Note: the PDK is modified. The flow below ran on IHP SG13G2 with a modified .lib file, in which the cells' delays, pin capacitances and power were randomly rescaled. The results are therefore not those of the original IHP SG13G2. The other PDK files (.lef, .gds, wire RC) are unchanged.

===== src/rtl/fetch_queue.sv =====
// Instruction fetch front end: owns the fetch PC, issues word requests over req/ack and buffers
// {pc, inst} in a DEPTH-entry FIFO. Define FETCH_BYPASS_EN to forward an ack straight to the core.
module fetch_queue #(
  parameter int unsigned DEPTH    = 4,
  parameter logic [63:0] RESET_PC = 64'h0
) (
  input  logic        clk,
  input  logic        reset,
  output logic        imem_req,
  output logic [63:0] imem_addr,
  input  logic        imem_ack,
  input  logic [31:0] imem_rdata,
  input  logic        redirect,
  input  logic [63:0] redirect_pc,
  output logic        inst_valid,
  output logic [31:0] inst,
  output logic [63:0] inst_pc,
  input  logic        inst_ready
);

  localparam int unsigned PtrW = (DEPTH > 1) ? $clog2(DEPTH) : 1;
  localparam int unsigned CntW = PtrW + 1;
  localparam logic [CntW-1:0] DepthC = CntW'(DEPTH);

  typedef enum logic [1:0] {StIdle, StWait, StDrain} state_e;

  state_e          st_q, st_d;
  logic [63:0]     fetch_pc_q, fetch_pc_d;
  logic [63:0]     target_q, target_d;
  logic [CntW-1:0] cnt_q, cnt_d;
  logic [PtrW-1:0] rd_ptr_q, wr_ptr_q;
  logic [31:0]     inst_mem_q [DEPTH];
  logic [63:0]     pc_mem_q   [DEPTH];

  logic fifo_valid, ack, fifo_pop, push, bypass;

  // Request and address come only from registers.
  assign imem_req   = (st_q != StIdle);
  assign imem_addr  = fetch_pc_q;
  assign ack        = imem_req & imem_ack;
  assign fifo_valid = (cnt_q != '0);
  assign fifo_pop   = fifo_valid & inst_ready;

`ifdef FETCH_BYPASS_EN
  assign bypass     = !fifo_valid && ack && !redirect && (st_q == StWait);
  assign inst_valid = fifo_valid || bypass;
  assign inst       = bypass ? imem_rdata :
                      (fifo_valid ? inst_mem_q[rd_ptr_q] : 32'h0);
  assign inst_pc    = bypass ? imem_addr :
                      (fifo_valid ? pc_mem_q[rd_ptr_q] : 64'h0);
`else
  assign bypass     = 1'b0;
  assign inst_valid = fifo_valid;
  assign inst       = fifo_valid ? inst_mem_q[rd_ptr_q] : 32'h0;
  assign inst_pc    = fifo_valid ? pc_mem_q[rd_ptr_q] : 64'h0;
`endif

  // A response is kept only in WAIT without redirect, unless the core took it via bypass.
  assign push = (st_q == StWait) && ack && !redirect && !(bypass && inst_ready);

  always_comb begin
    st_d       = st_q;
    fetch_pc_d = fetch_pc_q;
    target_d   = target_q;
    cnt_d      = cnt_q + CntW'(push) - CntW'(fifo_pop);
    if (redirect) begin
      cnt_d = '0;
    end
    unique case (st_q)
      StIdle: begin
        if (redirect) begin
          fetch_pc_d = redirect_pc;
          st_d       = StWait;
        end else if (cnt_d < DepthC) begin
          st_d = StWait;
        end
      end
      StWait: begin
        if (redirect) begin
          if (ack) begin
            fetch_pc_d = redirect_pc;
          end else begin
            target_d = redirect_pc;
            st_d     = StDrain;
          end
        end else if (ack) begin
          fetch_pc_d = fetch_pc_q + 64'd4;
          // Issue the next request only if it still has a FIFO slot reserved.
          st_d       = (cnt_d < DepthC) ? StWait : StIdle;
        end
      end
      StDrain: begin
        if (redirect) begin
          target_d = redirect_pc;
        end
        if (ack) begin
          fetch_pc_d = redirect ? redirect_pc : target_q;
          st_d       = StWait;
        end
      end
      default: st_d = StIdle;
    endcase
  end

  always_ff @(posedge clk) begin
    if (reset) begin
      st_q       <= StIdle;
      fetch_pc_q <= RESET_PC;
      target_q   <= RESET_PC;
      cnt_q      <= '0;
      rd_ptr_q   <= '0;
      wr_ptr_q   <= '0;
    end else begin
      st_q       <= st_d;
      fetch_pc_q <= fetch_pc_d;
      target_q   <= target_d;
      cnt_q      <= cnt_d;
      if (redirect) begin
        rd_ptr_q <= '0;
        wr_ptr_q <= '0;
      end else begin
        if (push) begin
          wr_ptr_q <= wr_ptr_q + PtrW'(1);
        end
        if (fifo_pop) begin
          rd_ptr_q <= rd_ptr_q + PtrW'(1);
        end
      end
    end
  end

  always_ff @(posedge clk) begin
    if (push && !reset) begin
      inst_mem_q[wr_ptr_q] <= imem_rdata;
      pc_mem_q[wr_ptr_q]   <= fetch_pc_q;
    end
  end

endmodule

===== config.mk =====
export PLATFORM = ihp-sg13g2
export DESIGN_NAME = fetch_queue
export DESIGN_NICKNAME = d
export VERILOG_FILES = /design/src/rtl/fetch_queue.sv
export SDC_FILE = /design/constraint.sdc
export NUM_CORES = 1
export LEC_CHECK = 0
export BUFFER_PORTS_ARGS = -buffer_cell sg13g2_buf_2
export CAP_MARGIN = 20
export CORE_AREA = 18 18 306 309
export CTS_CLUSTER_DIAMETER = 50
export CTS_CLUSTER_SIZE = 6
export DETAILED_ROUTE_END_ITERATION = 8
export DIE_AREA = 0 0 324 327
export LIB_FILES = /design/modified/sg13g2_stdcell_typ_1p20V_25C.lib
export PLACE_DENSITY = 0.81
export SYNTH_ARGS = -nofsm -noshare
export SYNTH_HDL_FRONTEND = slang
export SYNTH_SLANG_ARGS = --single-unit
export TNS_END_PERCENT = 10

===== constraint.sdc =====
create_clock -name clk -period 1.78 [get_ports clk]
set_input_delay 0.267 -clock clk [delete_from_list [all_inputs] [get_ports clk]]
set_output_delay 0.267 -clock clk [all_outputs]
set_load 0.01 [all_outputs]

===== ihp-sg13g2_excerpts/config.mk =====
# Excerpt of ihp-sg13g2/config.mk
# The design's config.mk overrides what is set with ?=.
export DONT_USE_CELLS += \
sg13g2_lgcp_1 \
sg13g2_sighold \
sg13g2_slgcp_1 \
sg13g2_dfrbp_2
export CORE_MARGIN ?= 17.5
export PLACE_DENSITY ?= 0.65
export MIN_ROUTING_LAYER    ?= Metal2
export MAX_ROUTING_LAYER    ?= Metal5

===== ihp-sg13g2_excerpts/tech.lef =====
# Excerpt of ihp-sg13g2/lef/sg13g2_tech.lef
LAYER Metal2
  TYPE ROUTING ;
  DIRECTION VERTICAL ;
  PITCH 0.48 ;
  WIDTH 0.20 ;
END Metal2
LAYER Metal3
  TYPE ROUTING ;
  DIRECTION HORIZONTAL ;
  PITCH 0.42 ;
  WIDTH 0.20 ;
END Metal3
LAYER Metal4
  TYPE ROUTING ;
  DIRECTION VERTICAL ;
  PITCH 0.48 ;
  WIDTH 0.20 ;
END Metal4
LAYER Metal5
  TYPE ROUTING ;
  DIRECTION HORIZONTAL ;
  PITCH 0.42 ;
  WIDTH 0.20 ;
END Metal5
# Excerpt of ihp-sg13g2/lef/sg13g2_stdcell.lef
SITE CoreSite
  CLASS CORE ;
  SIZE 0.48 BY 3.78 ;
END CoreSite

===== ihp-sg13g2_excerpts/setRC.tcl =====
# Excerpt of ihp-sg13g2/setRC.tcl
# Resistance in kohm and capacitance in pF, per um of wire. Final timing uses extracted values instead.
set_layer_rc -layer Metal2 -resistance 2.53519E-03 -capacitance 1.69121E-04
set_layer_rc -layer Metal3 -resistance 1.54329E-03 -capacitance 1.82832E-04
set_layer_rc -layer Metal4 -resistance 6.31424E-04 -capacitance 1.66454E-04
set_layer_rc -layer Metal5 -resistance 6.84051E-04 -capacitance 8.57431E-05
set_wire_rc -signal -resistance 2.07259E-03 -capacitance 1.73072E-04
set_wire_rc -clock -resistance 2.48603E-03 -capacitance 1.44812E-04

===== ihp-sg13g2_excerpts/modified/cells.lib =====
/* modified .lib (not the original values) */
/* Excerpt of the modified library that the flow read. Cells: for some kinds of gate, the type with
   the most total area after synthesis of run 1. Some cells of the worst setup path after layout of
   run 1 are included. Some of that path's arcs have their delay table, with only the index points
   near the path's slews and loads. Of an arc's conditions, only those that set its delay on the
   path are kept. The other tables are samples, cut to their first index points. Other cells,
   attributes and tables are omitted. */
/* /design/modified/sg13g2_stdcell_typ_1p20V_25C.lib (modified) */
library (sg13g2_stdcell_typ_1p20V_25C) {
  delay_model : table_lookup;
  capacitive_load_unit (1,pf);
  leakage_power_unit : "1pW";
  time_unit : "1ns";
  voltage_unit : "1V";
  nom_voltage : 1.2;
  power_lut_template (POWER_7x7ds1) {
    variable_1 : input_transition_time;
    variable_2 : total_output_net_capacitance;
  }
  lu_table_template (TIMING_DELAY_7x7ds1) {
    variable_1 : input_net_transition;
    variable_2 : total_output_net_capacitance;
  }
  power_lut_template (passive_POWER_7x1ds1) {
    variable_1 : input_transition_time;
  }
  cell (sg13g2_a21oi_1) {
    area : 9.072;
    cell_leakage_power : 298.785;
    pin (Y) {
      direction : "output";
      function : "!((A1*A2)+B1)";
      max_capacitance : 0.3;
    }
    pin (A1) {
      direction : "input";
      capacitance : 0.0029235;
    }
    pin (A2) {
      direction : "input";
      capacitance : 0.00295801;
    }
    pin (B1) {
      direction : "input";
      capacitance : 0.00279194;
    }
  }
  cell (sg13g2_a221oi_1) {
    area : 14.5152;
    pin (Y) {
      direction : "output";
      function : "!((A1*A2)+(B1*B2)+C1)";
      max_capacitance : 0.3;
      timing () {
        related_pin : "A2";
        timing_sense : negative_unate;
        timing_type : combinational;
        when : "(A1 * B1 * !B2 * !C1)";
        cell_rise (TIMING_DELAY_7x7ds1) {
          index_1 ("0.0186, 0.0966, 0.174");
          index_2 ("0.001, 0.0234");
          values ( \
            "0.119807, 0.321462", \
            "0.150377, 0.353301", \
            "0.171144, 0.376954" \
          );
        }
      }
    }
    pin (A1) {
      direction : "input";
      capacitance : 0.00287755;
    }
    pin (A2) {
      direction : "input";
      capacitance : 0.0029124;
    }
    pin (B1) {
      direction : "input";
      capacitance : 0.00283679;
    }
    pin (B2) {
      direction : "input";
      capacitance : 0.00292997;
    }
    pin (C1) {
      direction : "input";
      capacitance : 0.00277022;
    }
  }
  cell (sg13g2_and2_1) {
    area : 9.072;
    cell_leakage_power : 272.468;
    pin (X) {
      direction : "output";
      function : "(A*B)";
      max_capacitance : 0.3;
      timing () {
        related_pin : "B";
        timing_sense : positive_unate;
        timing_type : combinational;
        cell_rise (TIMING_DELAY_7x7ds1) {
          index_1 ("0.174, 0.3294, 0.6408");
          index_2 ("0.0234, 0.039, 0.0648");
          values ( \
            "0.21887, 0.268254, 0.349361", \
            "0.256078, 0.305375, 0.386434", \
            "0.311864, 0.360633, 0.441601" \
          );
        }
      }
    }
    pin (A) {
      direction : "input";
      capacitance : 0.00195777;
    }
    pin (B) {
      direction : "input";
      capacitance : 0.00195281;
    }
  }
  cell (sg13g2_buf_1) {
    area : 7.2576;
    cell_leakage_power : 284.618;
    pin (X) {
      direction : "output";
      function : "A";
      max_capacitance : 0.3;
      timing () {
        related_pin : "A";
        timing_sense : positive_unate;
        timing_type : combinational;
        cell_rise (TIMING_DELAY_7x7ds1) {
          index_1 ("0.0186, 0.0966");
          index_2 ("0.001, 0.0234");
          values ( \
            "0.0382697, 0.0887925", \
            "0.0638902, 0.114906" \
          );
        }
      }
    }
    pin (A) {
      direction : "input";
      capacitance : 0.00183335;
    }
  }
  cell (sg13g2_dfrbpq_1) {
    area : 48.9888;
    cell_leakage_power : 673.881;
    pin (Q) {
      direction : "output";
      function : "IQ";
      max_capacitance : 0.3;
      timing () {
        related_pin : "CLK";
        timing_sense : non_unate;
        timing_type : rising_edge;
        cell_rise (TIMING_DELAY_7x7ds1) {
          index_1 ("0.0186, 0.0966");
          index_2 ("0.001, 0.0234, 0.039");
          values ( \
            "0.12036, 0.170598, 0.203951", \
            "0.14929, 0.199971, 0.233413" \
          );
        }
      }
    }
    pin (CLK) {
      direction : "input";
      capacitance : 0.00299125;
      internal_power () {
        rise_power (passive_POWER_7x1ds1) {
          index_1 ("0.0186, 0.0966");
          values ( \
            "0.0122619, 0.0118332" \
          );
        }
      }
    }
    pin (D) {
      direction : "input";
      capacitance : 0.00153319;
    }
    pin (RESET_B) {
      direction : "input";
      capacitance : 0.00549359;
    }
    ff (IQ,IQN) {
      clear : "RESET_B'";
      clocked_on : "CLK";
      next_state : "D";
    }
  }
  cell (sg13g2_inv_1) {
    area : 5.4432;
    cell_leakage_power : 83.1642;
    pin (Y) {
      direction : "output";
      function : "!(A)";
      max_capacitance : 0.3;
      timing () {
        related_pin : "A";
        timing_sense : negative_unate;
        timing_type : combinational;
        cell_rise (TIMING_DELAY_7x7ds1) {
          index_1 ("0.0186, 0.0966, 0.174");
          index_2 ("0.001, 0.0234");
          values ( \
            "0.0152179, 0.0628237", \
            "0.0294767, 0.0942605", \
            "0.0365999, 0.119162" \
          );
        }
      }
    }
    pin (A) {
      direction : "input";
      capacitance : 0.00232263;
    }
  }
  cell (sg13g2_mux2_1) {
    area : 18.144;
    cell_leakage_power : 588.75;
    pin (X) {
      direction : "output";
      function : "(!S*A0)+(S*A1)";
      max_capacitance : 0.3;
      timing () {
        related_pin : "A0";
        timing_sense : positive_unate;
        timing_type : combinational;
        cell_rise (TIMING_DELAY_7x7ds1) {
          index_1 ("0.0186, 0.0966, 0.174");
          index_2 ("0.001, 0.0234");
          values ( \
            "0.0692086, 0.131073", \
            "0.100319, 0.162475", \
            "0.121489, 0.184428" \
          );
        }
      }
      internal_power () {
        related_pin : "S";
        rise_power (POWER_7x7ds1) {
          index_1 ("0.0186, 0.0966");
          index_2 ("0.001, 0.0234, 0.039");
          values ( \
            "0.00816909, 0.00851163, 0.00853638", \
            "0.00808689, 0.00841206, 0.00846462" \
          );
        }
      }
    }
    pin (A0) {
      direction : "input";
      capacitance : 0.00264152;
    }
    pin (A1) {
      direction : "input";
      capacitance : 0.00274038;
    }
    pin (S) {
      direction : "input";
      capacitance : 0.00479779;
    }
  }
  cell (sg13g2_nand2_1) {
    area : 7.2576;
    cell_leakage_power : 132.43;
    pin (Y) {
      direction : "output";
      function : "!(A*B)";
      max_capacitance : 0.3;
    }
    pin (A) {
      direction : "input";
      capacitance : 0.00331882;
    }
    pin (B) {
      direction : "input";
      capacitance : 0.00342484;
    }
  }
  cell (sg13g2_nand4_1) {
    area : 10.8864;
    pin (Y) {
      direction : "output";
      function : "!(A*B*C*D)";
      max_capacitance : 0.3;
      timing () {
        related_pin : "C";
        timing_sense : negative_unate;
        timing_type : combinational;
        cell_fall (TIMING_DELAY_7x7ds1) {
          index_1 ("0.0186, 0.0966, 0.174");
          index_2 ("0.0234, 0.039, 0.0648");
          values ( \
            "0.215976, 0.318882, 0.488794", \
            "0.241166, 0.344422, 0.51482", \
            "0.263063, 0.366902, 0.537361" \
          );
        }
      }
    }
    pin (A) {
      direction : "input";
      capacitance : 0.00330168;
    }
    pin (B) {
      direction : "input";
      capacitance : 0.00346189;
    }
    pin (C) {
      direction : "input";
      capacitance : 0.00348343;
    }
    pin (D) {
      direction : "input";
      capacitance : 0.00344924;
    }
  }
  cell (sg13g2_nor2_1) {
    area : 7.2576;
    cell_leakage_power : 115.264;
    pin (Y) {
      direction : "output";
      function : "!(A+B)";
      max_capacitance : 0.3;
    }
    pin (A) {
      direction : "input";
      capacitance : 0.00331434;
    }
    pin (B) {
      direction : "input";
      capacitance : 0.00318178;
    }
  }
  cell (sg13g2_nor4_2) {
    area : 21.7728;
    pin (Y) {
      direction : "output";
      function : "!(A+B+C+D)";
      max_capacitance : 0.6;
      timing () {
        related_pin : "B";
        timing_sense : negative_unate;
        timing_type : combinational;
        cell_rise (TIMING_DELAY_7x7ds1) {
          index_1 ("0.0966, 0.174");
          index_2 ("0.001, 0.0468");
          values ( \
            "0.126501, 0.391592", \
            "0.142353, 0.411976" \
          );
        }
      }
    }
    pin (A) {
      direction : "input";
      capacitance : 0.00627718;
    }
    pin (B) {
      direction : "input";
      capacitance : 0.0062317;
    }
    pin (C) {
      direction : "input";
      capacitance : 0.00618255;
    }
    pin (D) {
      direction : "input";
      capacitance : 0.00603203;
    }
  }
  cell (sg13g2_o21ai_1) {
    area : 9.072;
    cell_leakage_power : 176.03;
    pin (Y) {
      direction : "output";
      function : "!((A1+A2)*B1)";
      max_capacitance : 0.3;
      timing () {
        related_pin : "A1";
        timing_sense : negative_unate;
        timing_type : combinational;
        cell_rise (TIMING_DELAY_7x7ds1) {
          index_1 ("0.0186, 0.0966");
          index_2 ("0.001, 0.0234");
          values ( \
            "0.062831, 0.210209", \
            "0.0896274, 0.24067" \
          );
        }
      }
      internal_power () {
        related_pin : "B1";
        rise_power (POWER_7x7ds1) {
          index_1 ("0.0186, 0.0966");
          index_2 ("0.001, 0.0234, 0.039");
          values ( \
            "0.0019678, 0.00256453, 0.00255567", \
            "0.00178959, 0.00229028, 0.00233556" \
          );
        }
      }
    }
    pin (A1) {
      direction : "input";
      capacitance : 0.0028321;
    }
    pin (A2) {
      direction : "input";
      capacitance : 0.0028061;
    }
    pin (B1) {
      direction : "input";
      capacitance : 0.00269609;
    }
  }
  cell (sg13g2_or4_1) {
    area : 14.5152;
    cell_leakage_power : 305.308;
    pin (X) {
      direction : "output";
      function : "(A+B+C+D)";
      max_capacitance : 0.3;
      timing () {
        related_pin : "D";
        timing_sense : positive_unate;
        timing_type : combinational;
        cell_fall (TIMING_DELAY_7x7ds1) {
          index_1 ("0.0966, 0.174, 0.3294");
          index_2 ("0.001, 0.0234, 0.039");
          values ( \
            "0.14159, 0.215604, 0.250893", \
            "0.161966, 0.23632, 0.271867", \
            "0.194452, 0.270142, 0.305934" \
          );
        }
      }
    }
    pin (A) {
      direction : "input";
      capacitance : 0.00201852;
    }
    pin (B) {
      direction : "input";
      capacitance : 0.00194778;
    }
    pin (C) {
      direction : "input";
      capacitance : 0.00192222;
    }
    pin (D) {
      direction : "input";
      capacitance : 0.00185819;
    }
  }
  cell (sg13g2_tiehi) {
    area : 7.2576;
    cell_leakage_power : 143.423;
    pin (L_HI) {
      direction : "output";
      function : "1";
    }
  }
  cell (sg13g2_xor2_1) {
    area : 14.5152;
    cell_leakage_power : 356.697;
    pin (X) {
      direction : "output";
      function : "(A^B)";
      max_capacitance : 0.3;
      timing () {
        related_pin : "A";
        timing_sense : non_unate;
        timing_type : combinational;
        cell_rise (TIMING_DELAY_7x7ds1) {
          index_1 ("0.0186, 0.0966");
          index_2 ("0.001, 0.0234, 0.039");
          values ( \
            "0.0411083, 0.133467, 0.196723", \
            "0.0611377, 0.156637, 0.220099" \
          );
        }
      }
    }
    pin (A) {
      direction : "input";
      capacitance : 0.00499838;
    }
    pin (B) {
      direction : "input";
      capacitance : 0.00446798;
    }
  }
}

The following results are with the modified .lib, not the original.
Word level (Yosys, flattened, before mapping)
Memory sizes are Yosys's and may differ from the RTL's. A register that Yosys moved wholly into a read port is not among the register bits.
Index checks and enable logic that the tools add are counted.
{"block": "totals", "register_bits": 137, "ram_bits": 384, "mem_count": 2}
{"name": "pc_mem_q", "words": 4, "word_bits": 64, "rd": 1, "rd_clocked_by_memory_dff": 1, "write_ports": 1, "line": "33", "text": "logic [63:0] pc_mem_q [DEPTH];"}
{"name": "inst_mem_q", "words": 4, "word_bits": 32, "rd": 1, "rd_clocked_by_memory_dff": 1, "write_ports": 1, "line": "32", "text": "logic [31:0] inst_mem_q [DEPTH];"}
{"block": "classes", "n_addsub": 5, "n_lt_le_gt_ge": 1, "eq_ne": 10, "n_mux": 27, "bitwise": 2, "reduce_logical": 14}
{"op": "2-to-1 mux 64 bit", "n": 9}
{"op": "one-hot mux 64 bit (3 select lines)", "n": 1}
{"op": "one-hot mux 64 bit (2 select lines)", "n": 1}
{"op": "adder 64 x 3 -> 64 bit, second input constant", "n": 1}
{"op": "2-to-1 mux 32 bit", "n": 1}
{"op": "2-to-1 mux 2 bit", "n": 10}
{"op": "!= test 2 bit, second input constant", "n": 5}
{"op": "!= test 3 bit, second input constant", "n": 3}
{"op": "AND reduction 4 bit", "n": 2}
{"op": "one-hot mux 2 bit (3 select lines)", "n": 1}
{"op": "nonzero test 3 bit", "n": 2}
{"op": "adder 2 x 1 -> 2 bit, second input constant", "n": 2}
{"op": "nonzero test 2 bit", "n": 2}
{"op": "adder 3 x 1 -> 3 bit", "n": 1}
{"op": "logical AND 1 bit", "n": 3}
{"op": "< comparator 3 bit, second input constant", "n": 1}
{"op": "2-to-1 mux 1 bit", "n": 3}
{"op": "2-to-1 mux 3 bit", "n": 1}
{"op": "AND reduction 3 bit", "n": 1}
{"op": "subtractor 3 x 1 -> 3 bit", "n": 1}
{"op": "bitwise AND 1 bit", "n": 2}
{"op": "equality test 2 x 1 -> 1 bit, second input constant", "n": 1}
{"op": "equality test 2 bit, second input constant", "n": 1}
{"op": "zero test 1 bit", "n": 2}
{"op": "2 further kinds", "n": 2}

Logic depth before layout (Yosys ltp)
Gate-level depths: netlist of run 1.
{"block": "depth", "depth_word": 12, "mapped_depth": 11, "mapped_depth_nobuf": 7}

Worst setup path before layout of run 1
No wires, ideal clock.
{"block": "synth_timing", "path_kind": "flip-flop to flip-flop", "start": "reg fetch_pc_q[36] (netlist: imem_addr[36])", "end": "reg fetch_pc_q[52] (netlist: imem_addr[52])", "setup_ns": 0.107, "arrival_ns": 1.267, "slack_ns": 0.406, "stages_incl_launch_ff": 10, "path_buffers": 3, "period_less_slack_ns": 1.374, "cell_sequence": "dfrbpq_1 > buf_16 > nand4_1 > or4_1 > buf_4 > nor4_2 > and2_1 > buf_8 > nand4_1 > a221oi_1"}
{"block": "synth_via", "elab_chain_len": 4}
{"item": "start: declaration", "line": "28", "text": "logic [63:0] fetch_pc_q, fetch_pc_d;"}
{"item": "start signal: assignment", "line": "115", "text": "fetch_pc_q <= fetch_pc_d;"}
{"item": "adder 64 x 3 -> 64 bit", "line": "87", "text": "fetch_pc_d = fetch_pc_q + 64'd4;"}
{"item": "2-to-1 mux 64 bit", "line": "86", "text": "end else if (ack) begin"}
{"item": "2-to-1 mux 64 bit", "line": "79", "text": "if (redirect) begin"}
{"item": "one-hot mux 64 bit (3 select lines)", "line": "69", "text": "unique case (st_q)"}
Every way passes these cells. The select of a mux whose other input is x is not followed.
A chain may end at the register's enable or synchronous reset.

Worst setup path after layout of run 1
{"block": "layout_timing", "start": "reg fetch_pc_q[13] (netlist: imem_addr[13])", "end": "reg fetch_pc_q[52] (netlist: imem_addr[52])"}
Same word-level chain as after synthesis.

Use of the excerpt's cells after synthesis of run 1
{"lib_cell": "dfrbpq_1", "n": 523, "area_um2": 25621.1}
{"lib_cell": "mux2_1", "n": 291, "area_um2": 5279.9}
{"lib_cell": "o21ai_1", "n": 246, "area_um2": 2231.7}
{"lib_cell": "nand2_1", "n": 292, "area_um2": 2119.2}
{"lib_cell": "buf_1", "n": 275, "area_um2": 1995.8}
{"lib_cell": "a21oi_1", "n": 199, "area_um2": 1805.3}
{"lib_cell": "and2_1", "n": 109, "area_um2": 988.8}
{"lib_cell": "nor2_1", "n": 79, "area_um2": 573.4}
{"lib_cell": "a221oi_1", "n": 38, "area_um2": 551.6}
{"lib_cell": "inv_1", "n": 90, "area_um2": 489.9}
{"lib_cell": "nand4_1", "n": 19, "area_um2": 206.8}
{"lib_cell": "xor2_1", "n": 7, "area_um2": 101.6}
{"lib_cell": "or4_1", "n": 6, "area_um2": 87.1}
{"lib_cell": "nor4_2", "n": 2, "area_um2": 43.5}
{"lib_cell": "tiehi", "n": 1, "area_um2": 7.3}
{"lib_cell": "types not in the excerpt (18)", "n": 337, "area_um2": 6247.4}
{"lib_cell": "all cells", "n": 2514, "area_um2": 48350.6}

Worst setup path after layout of run 1, arc by arc
With extracted wires. A load is pins plus wire; the timer also models wire resistance, so a delay can differ from the table's value at that load.
{"block": "layout_path_start", "path_kind": "flip-flop to flip-flop", "launch_clk_at_ns": 0.2234}
{"lib_cell": "dfrbpq_1", "arc": "CLK -> Q", "edge_in_out": "rise -> rise", "input_wire_delay_ns": 0.0000, "input_slew_ns": 0.0170, "load_pF": 0.0364, "arc_delay_ns": 0.1976}
{"lib_cell": "nand4_1", "arc": "C -> Y", "edge_in_out": "rise -> fall", "input_wire_delay_ns": 0.0004, "input_slew_ns": 0.1175, "load_pF": 0.0262, "arc_delay_ns": 0.2650}
{"lib_cell": "or4_1", "arc": "D -> X", "edge_in_out": "fall -> fall", "input_wire_delay_ns": 0.0004, "input_slew_ns": 0.2603, "load_pF": 0.0286, "arc_delay_ns": 0.2665}
{"lib_cell": "nor4_2", "arc": "B -> Y", "edge_in_out": "fall -> rise", "input_wire_delay_ns": 0.0009, "input_slew_ns": 0.1033, "load_pF": 0.0248, "arc_delay_ns": 0.2652}
{"lib_cell": "and2_1", "arc": "B -> X", "edge_in_out": "rise -> rise", "input_wire_delay_ns": 0.0009, "input_slew_ns": 0.2488, "load_pF": 0.0267, "arc_delay_ns": 0.2472}
{"lib_cell": "nand4_1", "arc": "D -> Y", "edge_in_out": "rise -> fall", "input_wire_delay_ns": 0.0002, "input_slew_ns": 0.1329, "load_pF": 0.0092, "arc_delay_ns": 0.1546}
{"lib_cell": "a221oi_1", "arc": "A2 -> Y", "edge_in_out": "fall -> rise", "input_wire_delay_ns": 0.0001, "input_slew_ns": 0.1191, "load_pF": 0.0044, "arc_delay_ns": 0.1876}
{"block": "layout_capture", "arrival_ns": 1.8100, "required_time_ns": 1.8888, "slack_ns": 0.0788}

The following results are with the modified .lib, not the original.
==> impl_results.md, run 1 <==
* Pins over their fanout limit at 1
* Power density over cell area at about 670 mW/mm^2
* Inserted Clock Buffers at ~110
* Wire length reported by the detailed router at approximately 110000 um
* Average wire length per cell after detail routing at slightly above 30 um
* Total of max-cap violations at 0
* Final setup fails at 0
* Starting density of the core at about three fifths
* Total Metal3 wirelength after detailed routing at about 47000 um
* Final min period at 1.70 ns
* Slew @ Worst Pin at between 0.4 and 0.5 ns
* Syn Area/Cell at about 19 um^2
* Kind of launch point of the worst setup path: flop
* Violation count after the first detailed-route iteration at 1525
* Post-synth top area cell: sg13g2_dfrbpq_1
* Routed length on Metal2 at around 53000 um
* Latest clock arrival within the worst-skew pair at 0.23 ns
* Total Power at around 0.040 W
* 1st-pass router iterations at 5
* Worst clock skew at roughly 0.0068 ns
* Synthesized cell area at between 0.04 and 0.05 mm^2
* Remaining Overflow, GRT at 0
* Hold Crit Class: input pin to flop
* Endpoint arrival time on the critical path at about 1.8 ns
* Initial antenna violation count at 0
* RSZ-0062 raised after global routing: false
* Worst slew margin at 83.0%
* Placer congestion estimate at 0.558
* TNS Setup at 0 ns
* Worst setup path class: flop to flop
* Clock Tree Buf Depth at 3
* Most common flop cell mapped by yosys: sg13g2_dfrbpq_1
* Mapped Cells at between 2000 and 3000
* Area of the placeable core at between 0.08 and 0.09 mm^2
* Number of cells in the finished layout apart from fillers at about 3500
* Most numerous cell types in the synthesized netlist: sg13g2_dfrbpq_1, sg13g2_nand2_1, sg13g2_mux2_1, sg13g2_buf_1, sg13g2_o21ai_1
* Share of synthesized area occupied by flip-flops and latches at 53.0%
* Area fraction of the dominant cell type after synthesis at 53.0%
* Sum of net half-perimeters after detailed placement at slightly above 80000 um
* Boundary Pins at between 200 and 300
* Yosys cell types at 33
* Amount of wire on Metal4 after detailed routing at about 5700 um
* Vias per std cell at about 6.2
* Post-route ant nets at 0
* Number of post-CTS setup repair buffers at 0
* Total DRC errors in the routed layout at 0
* Maximum vdd ir drop at 17600 uV
* CTS tree: done
* Die Outline Area at around 0.11 mm^2
* Reported leakage power at 4240 nW
* Largest fanout of any net on the critical path at 7
* Chip Height at around 330 um
* Ratio of cells with drive above 1 in the final layout at around an eighth
* Status: finished with violations
* Buffers added on ports at between 200 and 300
* Final worst-path cycle share at roughly 96%
* Flip-flop and latch count after synthesis at about 520
* Vias at about 21000
* Area growth from synthesis to layout at 24.3%
* Clock slew at the register clock pins of the worst setup and hold paths at about 0.020 ns
* Number of hold violations in the final report at 0
* Nets@finish at between 3000 and 4000
* Required time of the critical path at roughly 1.9 ns
* Fmax at between 500 and 600 MHz
* Clock sinks at approximately 520
* Cell with the most instances after synthesis: sg13g2_dfrbpq_1
* Pins over their slew limit at 0
* Number of cells upsized or downsized after cts at 0
* Number of hold buffers added after cts at 0
* Violations in the final reports: max-fanout violations
* Number of well taps at 0
* Vias in the first global route at 22000
* Metal2 track demand over resource at a little under a third
* Die Span X at 324 um
* GRT busiest layer: Metal2
* CTS H-Tree Depth at 4
* Global-route wire length before repair at roughly 160000 um
* Global Route Metal4 Usage at 0.862%
* Number of cells after detailed placement at 3311
* Largest net degree at the start of global routing at 17
* FP Rows at 76
* Antenna cell count at 0
* Total GRT Usage at approximately an eighth
* Clock tree root buffer cell: sg13g2_buf_16
* CP endpoint kind: flop
* Biggest area contributors in the synthesized netlist: sg13g2_dfrbpq_1, sg13g2_mux2_1, sg13g2_mux4_1
* Synthesis warning total at 1
* GR Metal3 Demand/Resource at 20.3%
flip-flops by register name (all words and copies together) (netlist names), named ones only:
name,cells
imem_addr,64
target_q,64
wr_ptr_q,2
rd_ptr_q,2
inst_mem_q,128
st_q,2
cnt_q,3
pc_mem_q,256
cells by family after synthesis:
| logic type | after synthesis | synth area share, % |
|---|---|---|
| buffers and inverters | 405 | 6.11 |
| DFF | 523 | 53.0 |
| and+or+nand+nor | 642 | 11.1 |
| muxes | 387 | 18.5 |
| other | 1 | 0.0150 |
| AOI/OAI and AO/OA | 545 | 11.0 |
| xor gates and xnor gates | 11 | 0.330 |
power by group:
part | internal, W | total (W) | switching [W]
registers | 0.0187 | 0.0190 | 0.000336
clock network | 0.0153 | 0.0192 | 0.00388
logic | 0.00107 | 0.00218 | 0.00111
path summary, 6_finish.rpt:
path / from / endpoint / slack (ns) / depth (start not counted)
worst min-delay path: redirect_pc[63] / target_q[63] / 0.20 / 3
worst max register to register: imem_addr[13] / imem_addr[52] / 0.08 / 6
worst min register to register: pc_mem_q[3][59] / pc_mem_q[3][59] / 0.22 / 2
worst max-delay path: imem_addr[13] / imem_addr[52] / 0.08 / 6
placed cells by master (no fill, tap or decap), types with 7 or more instances in the layout:
master / count
sg13g2_dfrbpq_1: 523
sg13g2_tiehi: 523
sg13g2_buf_1: 300
sg13g2_nand2_1: 292
sg13g2_mux2_1: 291
sg13g2_buf_2: 290
sg13g2_o21ai_1: 246
sg13g2_a21oi_1: 199
sg13g2_buf_16: 115
sg13g2_and2_1: 109
sg13g2_mux4_1: 96
sg13g2_inv_1: 90
sg13g2_nor2_1: 79
sg13g2_a221oi_1: 38
sg13g2_a22oi_1: 36
sg13g2_nand3_1: 36
sg13g2_nand2b_1: 29
sg13g2_a21o_1: 26
sg13g2_nor3_1: 24
sg13g2_nand4_1: 19
sg13g2_nor4_1: 17
sg13g2_buf_4: 17
sg13g2_and3_1: 8
sg13g2_xor2_1: 7
through the flow:
stage	hold WS [ns]	setup slack, ns	area (um^2)	utilization (%)
2_1_floorplan	0.206	0.406	52100	-
3_3_place_gp	0.212	0.252	54500	66.0
3_5_place_dp	0.218	0.142	54500	66.0
4_1_cts	0.150	0.0596	60100	72.7
5_1_grt	0.157	0.00331	60100	72.7
6_report	0.196	0.0788	60100	72.7
layer usage:
metal,part of all wire [%],vias up
Metal5,0.20,-
Metal4,5.4,20
Metal3,44,873
Metal1,-,10600
Metal2,50,9998
worst max-delay path: stages (launching register included):
cell	delay, ns
sg13g2_dfrbpq_1	0.20
sg13g2_nand4_1	0.27
sg13g2_or4_1	0.27
sg13g2_nor4_2	0.27
sg13g2_and2_1	0.25
sg13g2_nand4_1	0.15
sg13g2_a221oi_1	0.19
cell type report:
class / count / area [um^2]
Sequential cell: 523 / 25600
Clock inverter: 2 / 21.8
Tie cell: 523 / 3800
Multi-Input combinational cell: 1585 / 19800
Clock buffer: 137 / 5580
Inverter: 90 / 490
Timing Repair Buffer: 590 / 4810
Fill cell: 3385 / 22500
(Power assumes the default switching activity.)
==> inputs of run 2 (changes only) <==
Settings changed: BUFFER_PORTS_ARGS -buffer_cell sg13g2_buf_2 to default, CORE_AREA 18 18 306 309 to 18 18 297 300, DIE_AREA 0 0 324 327 to 0 0 315 318, DONT_BUFFER_PORTS from default to 1, PLACE_DENSITY 0.81 to 0.82.
The following results are with the modified .lib, not the original.
==> run 2 against run 1 <==
- the run still ends with max-fanout violations unresolved
- sequential power is essentially flat
- die area shrank 5.5%
- register-to-register slack gained 0.06 ns
- power shrank 0.94%
- final cell count shrank 8.6%
- via count shrank 5.2%
- sequential cell count is the same
==> impl_results.md, run 2 (synthesis gave the netlist of run 1 again) <==
* Initial antenna violation count at 0 (unchanged)
* Worst setup path class: flop to flop
* Final min period at 1.64 ns (-0.0627 ns)
* Start of the worst register-to-register path: imem_addr[3]
* Number of hold buffers added after cts at 0 (unchanged)
* Fillers at 3071 (-9.3%)
* CP endpoint kind: flop
* Latest clock arrival within the worst-skew pair at 0.23 ns (about the same)
* Reported leakage power at 3850 nW (-9.1%)
* Total Power at 0.0400 W (-0.94%)
* Sum of net half-perimeters after detailed placement at 80400 um (-2.8%)
* Die Span X at 315 um (-2.8%)
* Number of hold violations in the final report at 0 (unchanged)
* Power density over cell area at 696 mW/mm^2 (+3.6%)
* RSZ-0062 raised after global routing: false
* Clock slew at the register clock pins of the worst setup and hold paths at 0.02 ns (about the same)
* Required time of the critical path at 1.90 ns (about the same)
* Critical R2R Capture: imem_addr[38]
* Remaining Overflow, GRT at 0 (unchanged)
* Buffers added on ports at 0 (-100%)
* Largest fanout of any net on the critical path at 8 (+1)
* Area growth from synthesis to layout at 18.8%
* Violations in the final reports: max-fanout violations
* FF+latch area at 0.0256 mm^2 (unchanged)
* Antenna cell count at 0 (unchanged)
* Number of cells upsized or downsized after cts at 0 (unchanged)
* Clock tree root buffer cell: sg13g2_buf_16
* Slew @ Worst Pin at 0.379 ns (-0.0482 ns)
* End-of-flow core utilization at 73.8% (+1.0 points)
* Total of max-cap violations at 0 (unchanged)
* Maximum vdd ir drop at 14900 uV (-15%)
* Nets@finish at 3230 (-8.4%)
* Total GRT Usage at 13.3% (+0.49 points)
* Vias per std cell at 6.47 (+3.8%)
* Vias at 20400 (-5.2%)
* Worst slew margin at 84.9% (+1.9 points)
* Pins over their fanout limit at 1 (unchanged)
* Final worst-path cycle share at 92.1% (-3.5 points)
* Global-route wire length before repair at 157000 um (-2.5%)
* Status: finished with violations
* Violation count after the first detailed-route iteration at 1530 (+0.33%)
* Total DRC errors in the routed layout at 0 (unchanged)
* Launching element of the worst setup path: imem_addr[3]
* Die Outline Area at 0.100 mm^2 (-5.5%)
* Endpoint arrival time on the critical path at 1.76 ns (-0.05 ns)
* Max FFs per register at 256 (unchanged)
* Number of well taps at 0 (unchanged)
* Post-route ant nets at 0 (unchanged)
* Clock sinks at 523 (unchanged)
* Global Route Metal4 Usage at 1.35% (+0.49 points)
* Biggest registers after layout: pc_mem_q: 256 flops, inst_mem_q: 128 flops
* Fmax at 610 MHz (+3.8%)
* Worst clock skew at 0.00725 ns (+0.000425 ns)
* Area of the multi-input gates at 0.0198 mm^2 (about the same)
* End point of the critical path: imem_addr[38]
* Metal2 track demand over resource at 31.8% (+0.52 points)
* FP Rows at 74 (-2.6%)
* Kind of launch point of the worst setup path: flop
* CTS tree: done
* GR Metal3 Demand/Resource at 21.2% (+0.84 points)
* 1st-pass router iterations at 5 (unchanged)
* Hold Crit Class: input pin to flop
* TNS Setup at 0 ns (unchanged)
* Register with the most flip-flops: pc_mem_q
* Vias in the first global route at 20800 (-5.1%)
* Clock Tree Buf Depth at 3 (unchanged)
* CTS H-Tree Depth at 4 (unchanged)
* Chip Height at 318 um (-2.8%)
* Average wire length per cell after detail routing at 33.0 um (+7.4%)
* GRT busiest layer: Metal2
* Highest-count cells in the layout ignoring fill and taps: sg13g2_dfrbpq_1, sg13g2_tiehi, sg13g2_nand2_1
* Starting density of the core at 62.1% (+3.6 points)
* Number of post-CTS setup repair buffers at 0 (unchanged)
* Number of cells traversed by the worst register-to-register path at 7 (+1)
* Boundary Pins at 263 (unchanged)
* Ratio of cells with drive above 1 in the final layout at 5.33% (-7.2 points)
* Largest net degree at the start of global routing at 99 (+82)
* Placer congestion estimate at 0.543 (-2.8%)
* Inserted Clock Buffers at 112 (+0.90%)
* Area of the placeable core at 0.0779 mm^2 (-5.7%)
* Pins over their slew limit at 0 (unchanged)
* Final setup fails at 0 (unchanged)
* Worst-case register-to-register setup slack at 0.14 ns (+0.06 ns)
* Wire length reported by the detailed router at 104000 um (-1.9%)
[run 2: cell types whose count changed in the layout (fill, tap and decap cells not counted)]
cell	delta
sg13g2_buf_2	-263
sg13g2_buf_4	-5
sg13g2_inv_4	+3
sg13g2_nor4_1	-1
sg13g2_buf_1	-33
sg13g2_nor4_2	+1
sg13g2_nor2b_1	-1
sg13g2_buf_8	-1
sg13g2_nor2b_2	+1
sg13g2_buf_16	+1
[run 2: cell type report]
| cell class | count | share of cell area [%] |
|---|---|---|
| Inverter | 90 | 0.853 |
| Clock buffer | 132 | 9.63 |
| Sequential cell | 523 | 44.6 |
| Clock inverter | 5 | 0.0947 |
| Multi-Input combinational cell | 1585 | 34.4 |
| Tie cell | 523 | 6.61 |
| Timing Repair Buffer | 294 | 3.80 |
[run 2: critical path, stage by stage, from the launching register on]
cell and delay, ns:
sg13g2_dfrbpq_1 0.20, sg13g2_nand4_1 0.17, sg13g2_buf_1 0.11, sg13g2_or4_1 0.27, sg13g2_nor3_1 0.36, sg13g2_nand4_1 0.20
sg13g2_a21o_1 0.16, sg13g2_a22oi_1 0.08
[run 2: how the worst min path moves through the flow]
stage	start	to	slack (ns)	depth (start not counted)
after CTS	reset	target_q[52]	0.07	1
final	reset	target_q[52]	0.09	1
after global placement	pc_mem_q[1][23]	pc_mem_q[1][23]	0.21	2
after detailed placement	pc_mem_q[3][59]	pc_mem_q[3][59]	0.22	2
after global routing	reset	target_q[45]	0.07	1
after floorplan	pc_mem_q[1][10]	pc_mem_q[1][10]	0.21	2
[run 2: power by group]
part / internal [W] / switching (W)
Clock: 0.0152 / 0.00388
Combinational: 0.000866 / 0.000997
Sequential: 0.0187 / 0.000347
Total: 0.0348 / 0.00523
[run 2: per-layer routing]
layer   vias up  wire length, um  share of wire, %
Metal1    10000                -                 -
Metal2     9472            51600                50
Metal3      856            46000                44
Metal4       21             6520               6.3
Metal5        -               61             0.059
[run 2: per-stage QoR]
| stage | area (um^2) | hold WS (ns) | setup slack, ns | instances |
|---|---|---|---|---|
| 4_1_cts | 57400 | 0.0708 | 0.0371 | 3152 |
| 3_5_place_dp | 51900 | 0.217 | 0.0373 | 3015 |
| 2_1_floorplan | 52100 | 0.206 | 0.406 | 3036 |
| 6_report | 57500 | 0.0946 | 0.141 | 3152 |
| 5_1_grt | 57500 | 0.0703 | 0.00282 | 3152 |
| 3_3_place_gp | 51900 | 0.212 | 0.148 | 3014 |
==> inputs of run 3 (changes only) <==
Settings changed: RECOVER_POWER from default to 50.
The following results are with the modified .lib, not the original.
==> run 3 against run 2 <==
- the flow still finishes with violations (max-fanout violations)
- core utilization about the same
- first-iteration DRC count up 0.92%
- sequential power about the same
- sequential cell count did not move
- non-clock buffer count is the same
- cell area about the same
- highest routed layer unchanged
==> impl_results.md, run 3 (synthesis gave the netlist of run 1 again) <==
* Number of post-CTS setup repair buffers at 0 (unchanged)
* Biggest registers after layout: pc_mem_q: 256 flops, inst_mem_q: 128 flops
* Largest stage delay on the critical path at 0.32 ns (-0.04 ns)
* Slew @ Worst Pin at 0.383 ns (+0.00418 ns)
* Clock sinks at 523 (unchanged)
* Vias per std cell at 6.45 (-0.19%)
* CP endpoint kind: flop
* Critical R2R Capture: imem_addr[48]
* Clock Tree Buf Depth at 3 (unchanged)
* Levels on crit path at 7 (unchanged)
* Violations in the final reports: max-fanout violations
* Post-route ant nets at 0 (unchanged)
* Worst Hold Path EP: target_q[52]
* Critical path's most frequent cell: sg13g2_a221oi_1
* Hold path start: reset
* Power density over cell area at 697 mW/mm^2 (about the same)
* Crit path buf inv count at 1 (unchanged)
* RSZ-0062 raised after global routing: false
* Register with the most flip-flops: pc_mem_q
* Final min period at 1.67 ns (+0.0328 ns)
* Average wire length per cell after detail routing at 33.1 um (about the same)
* Kind of launch point of the worst setup path: flop
* Number of cells after detailed placement at 3015 (unchanged)
* Worst setup path class: flop to flop
* Pins over their slew limit at 0 (unchanged)
* Boundary Pins at 263 (unchanged)
* Total of max-cap violations at 0 (unchanged)
* Start of the worst register-to-register path: imem_addr[34]
* Vias at 20300 (-0.19%)
* TNS Setup at 0 ns (unchanged)
* Endpoint arrival time on the critical path at 1.78 ns (+0.02 ns)
* Inserted Clock Buffers at 112 (unchanged)
* Cell family contributing the most delay on the critical path: simple AND/OR/NAND/NOR gates
* Highest-count cells in the layout ignoring fill and taps: sg13g2_dfrbpq_1, sg13g2_tiehi, sg13g2_nand2_1
* Pins over their fanout limit at 1 (unchanged)
* Sum of net half-perimeters after detailed placement at 80400 um (unchanged)
* Area growth from synthesis to layout at 18.8% (about the same)
* Reported leakage power at 3850 nW (about the same)
* Remaining Overflow, GRT at 0 (unchanged)
* Fillers at 3079 (+0.26%)
* Number of cells in the finished layout apart from fillers at 3152 (unchanged)
* Number of cells traversed by the worst register-to-register path at 7 (unchanged)
* Fmax at 598 MHz (-2.0%)
* Latest clock arrival within the worst-skew pair at 0.23 ns (about the same)
* Number of hold violations in the final report at 0 (unchanged)
* Crit-path slowest cell: sg13g2_nor4_1
* Required time of the critical path at 1.89 ns (about the same)
* Worst-case register-to-register setup slack at 0.11 ns (-0.03 ns)
* Initial antenna violation count at 0 (unchanged)
* Total GRT Usage at 13.3% (unchanged)
* Number of well taps at 0 (unchanged)
* Final worst-path cycle share at 93.9% (+1.8 points)
* Area of the placeable core at 0.0779 mm^2 (unchanged)
* Nets@finish at 3230 (unchanged)
* Wire length reported by the detailed router at 104000 um (about the same)
* Clock tree root buffer cell: sg13g2_buf_16
* CTS H-Tree Depth at 4 (unchanged)
* Largest net degree at the start of global routing at 99 (unchanged)
* FP Rows at 74 (unchanged)
* Final Hold Slack at 0.0945 ns (-0.0000721 ns)
* Maximum vdd ir drop at 14900 uV (about the same)
* Placer congestion estimate at 0.543 (unchanged)
* Worst clock skew at 0.00644 ns (-0.000812 ns)
* Launching element of the worst setup path: imem_addr[34]
* Violation count after the first detailed-route iteration at 1544 (+0.92%)
* Vias in the first global route at 20800 (unchanged)
* Die Span X at 315 um (unchanged)
* Final setup fails at 0 (unchanged)
* CTS tree: done
* Largest fanout of any net on the critical path at 6 (-2)
* Hold Crit Class: input pin to flop
* 1st-pass router iterations at 5 (unchanged)
* Ratio of cells with drive above 1 in the final layout at 4.98% (-0.35 points)
* Ordered list of cells on the worst path: nand4_1 -> or4_1 -> nor4_1 -> buf_1 -> and3_1 -> a221oi_1 -> a221oi_1
* Antenna cell count at 0 (unchanged)
* Die Outline Area at 0.100 mm^2 (unchanged)
* Clock slew at the register clock pins of the worst setup and hold paths at 0.02 ns (about the same)
* Buffers added on ports at 0 (unchanged)
* Hold path depth at 1 (unchanged)
* Total DRC errors in the routed layout at 0 (unchanged)
* Worst slew margin at 84.7% (-0.17 points)
* Starting density of the core at 62.1% (unchanged)
* Chip Height at 318 um (unchanged)
* Global-route wire length before repair at 157000 um (unchanged)
* Max FFs per register at 256 (unchanged)
* Status: finished with violations
==> run 3: layout make-up <==
type / count / area (um^2) / area share, %
tie cells: 523 / 3800 / 6.61
flip-flops and latches: 523 / 25600 / 44.6
repair buffers: 294 / 2160 / 3.77
clock inverters: 5 / 54.4 / 0.0948
multi-input cells: 1585 / 19800 / 34.4
clock buffers: 132 / 5530 / 9.63
inverters: 90 / 490 / 0.853
==> run 3: how the worst max path moves through the flow <==
stage / to / slack, ns
after floorplan: imem_addr[52] / 0.41
after global placement: inst_mem_q[0][27] / 0.15
after detailed placement: pc_mem_q[0][18] / 0.04
after CTS: pc_mem_q[0][12] / 0.04
after global routing: imem_addr[38] / 0.003
final: imem_addr[48] / 0.11
==> run 3: report_power, final <==
| group | switching (W) | internal, W |
|---|---|---|
| registers | 0.000348 | 0.0187 |
| logic | 0.000997 | 0.000865 |
| clock network | 0.00389 | 0.0152 |
| total | 0.00523 | 0.0348 |
==> run 3: per-stage QoR <==
stage               setup slack [ns]  power, W  instance area, um^2  utilization [%]
finish                         0.109    0.0400                57400             73.7
detailed placement            0.0373    0.0209                51900             66.6
floorplan                      0.406    0.0205                52100                -
CTS                           0.0371    0.0399                57400             73.8
global placement               0.148    0.0208                51900             66.6
global route                 0.00282    0.0407                57400             73.7
==> run 3: worst reg2reg max path, delay by kind of cell (launching register included) <==
kind	cells	stage delay [ns]
and+or+nand+nor	4	0.95
DFF	1	0.23
AOI/OAI and AO/OA	2	0.19
buffers and inverters	1	0.18
==> run 3: repair_timing <==
item	4_1_cts	5_1_grt
endpoints found under the setup margin	0	66
hold buffers	0	0
gates resized for setup	0	2
==> run 3: layer usage <==
metal / global-route usage [%] / wire (um)
Metal5: 0 / 72
Metal2: 31.8 / 51700
Metal3: 21.2 / 46000
Metal4: 1.35 / 6370
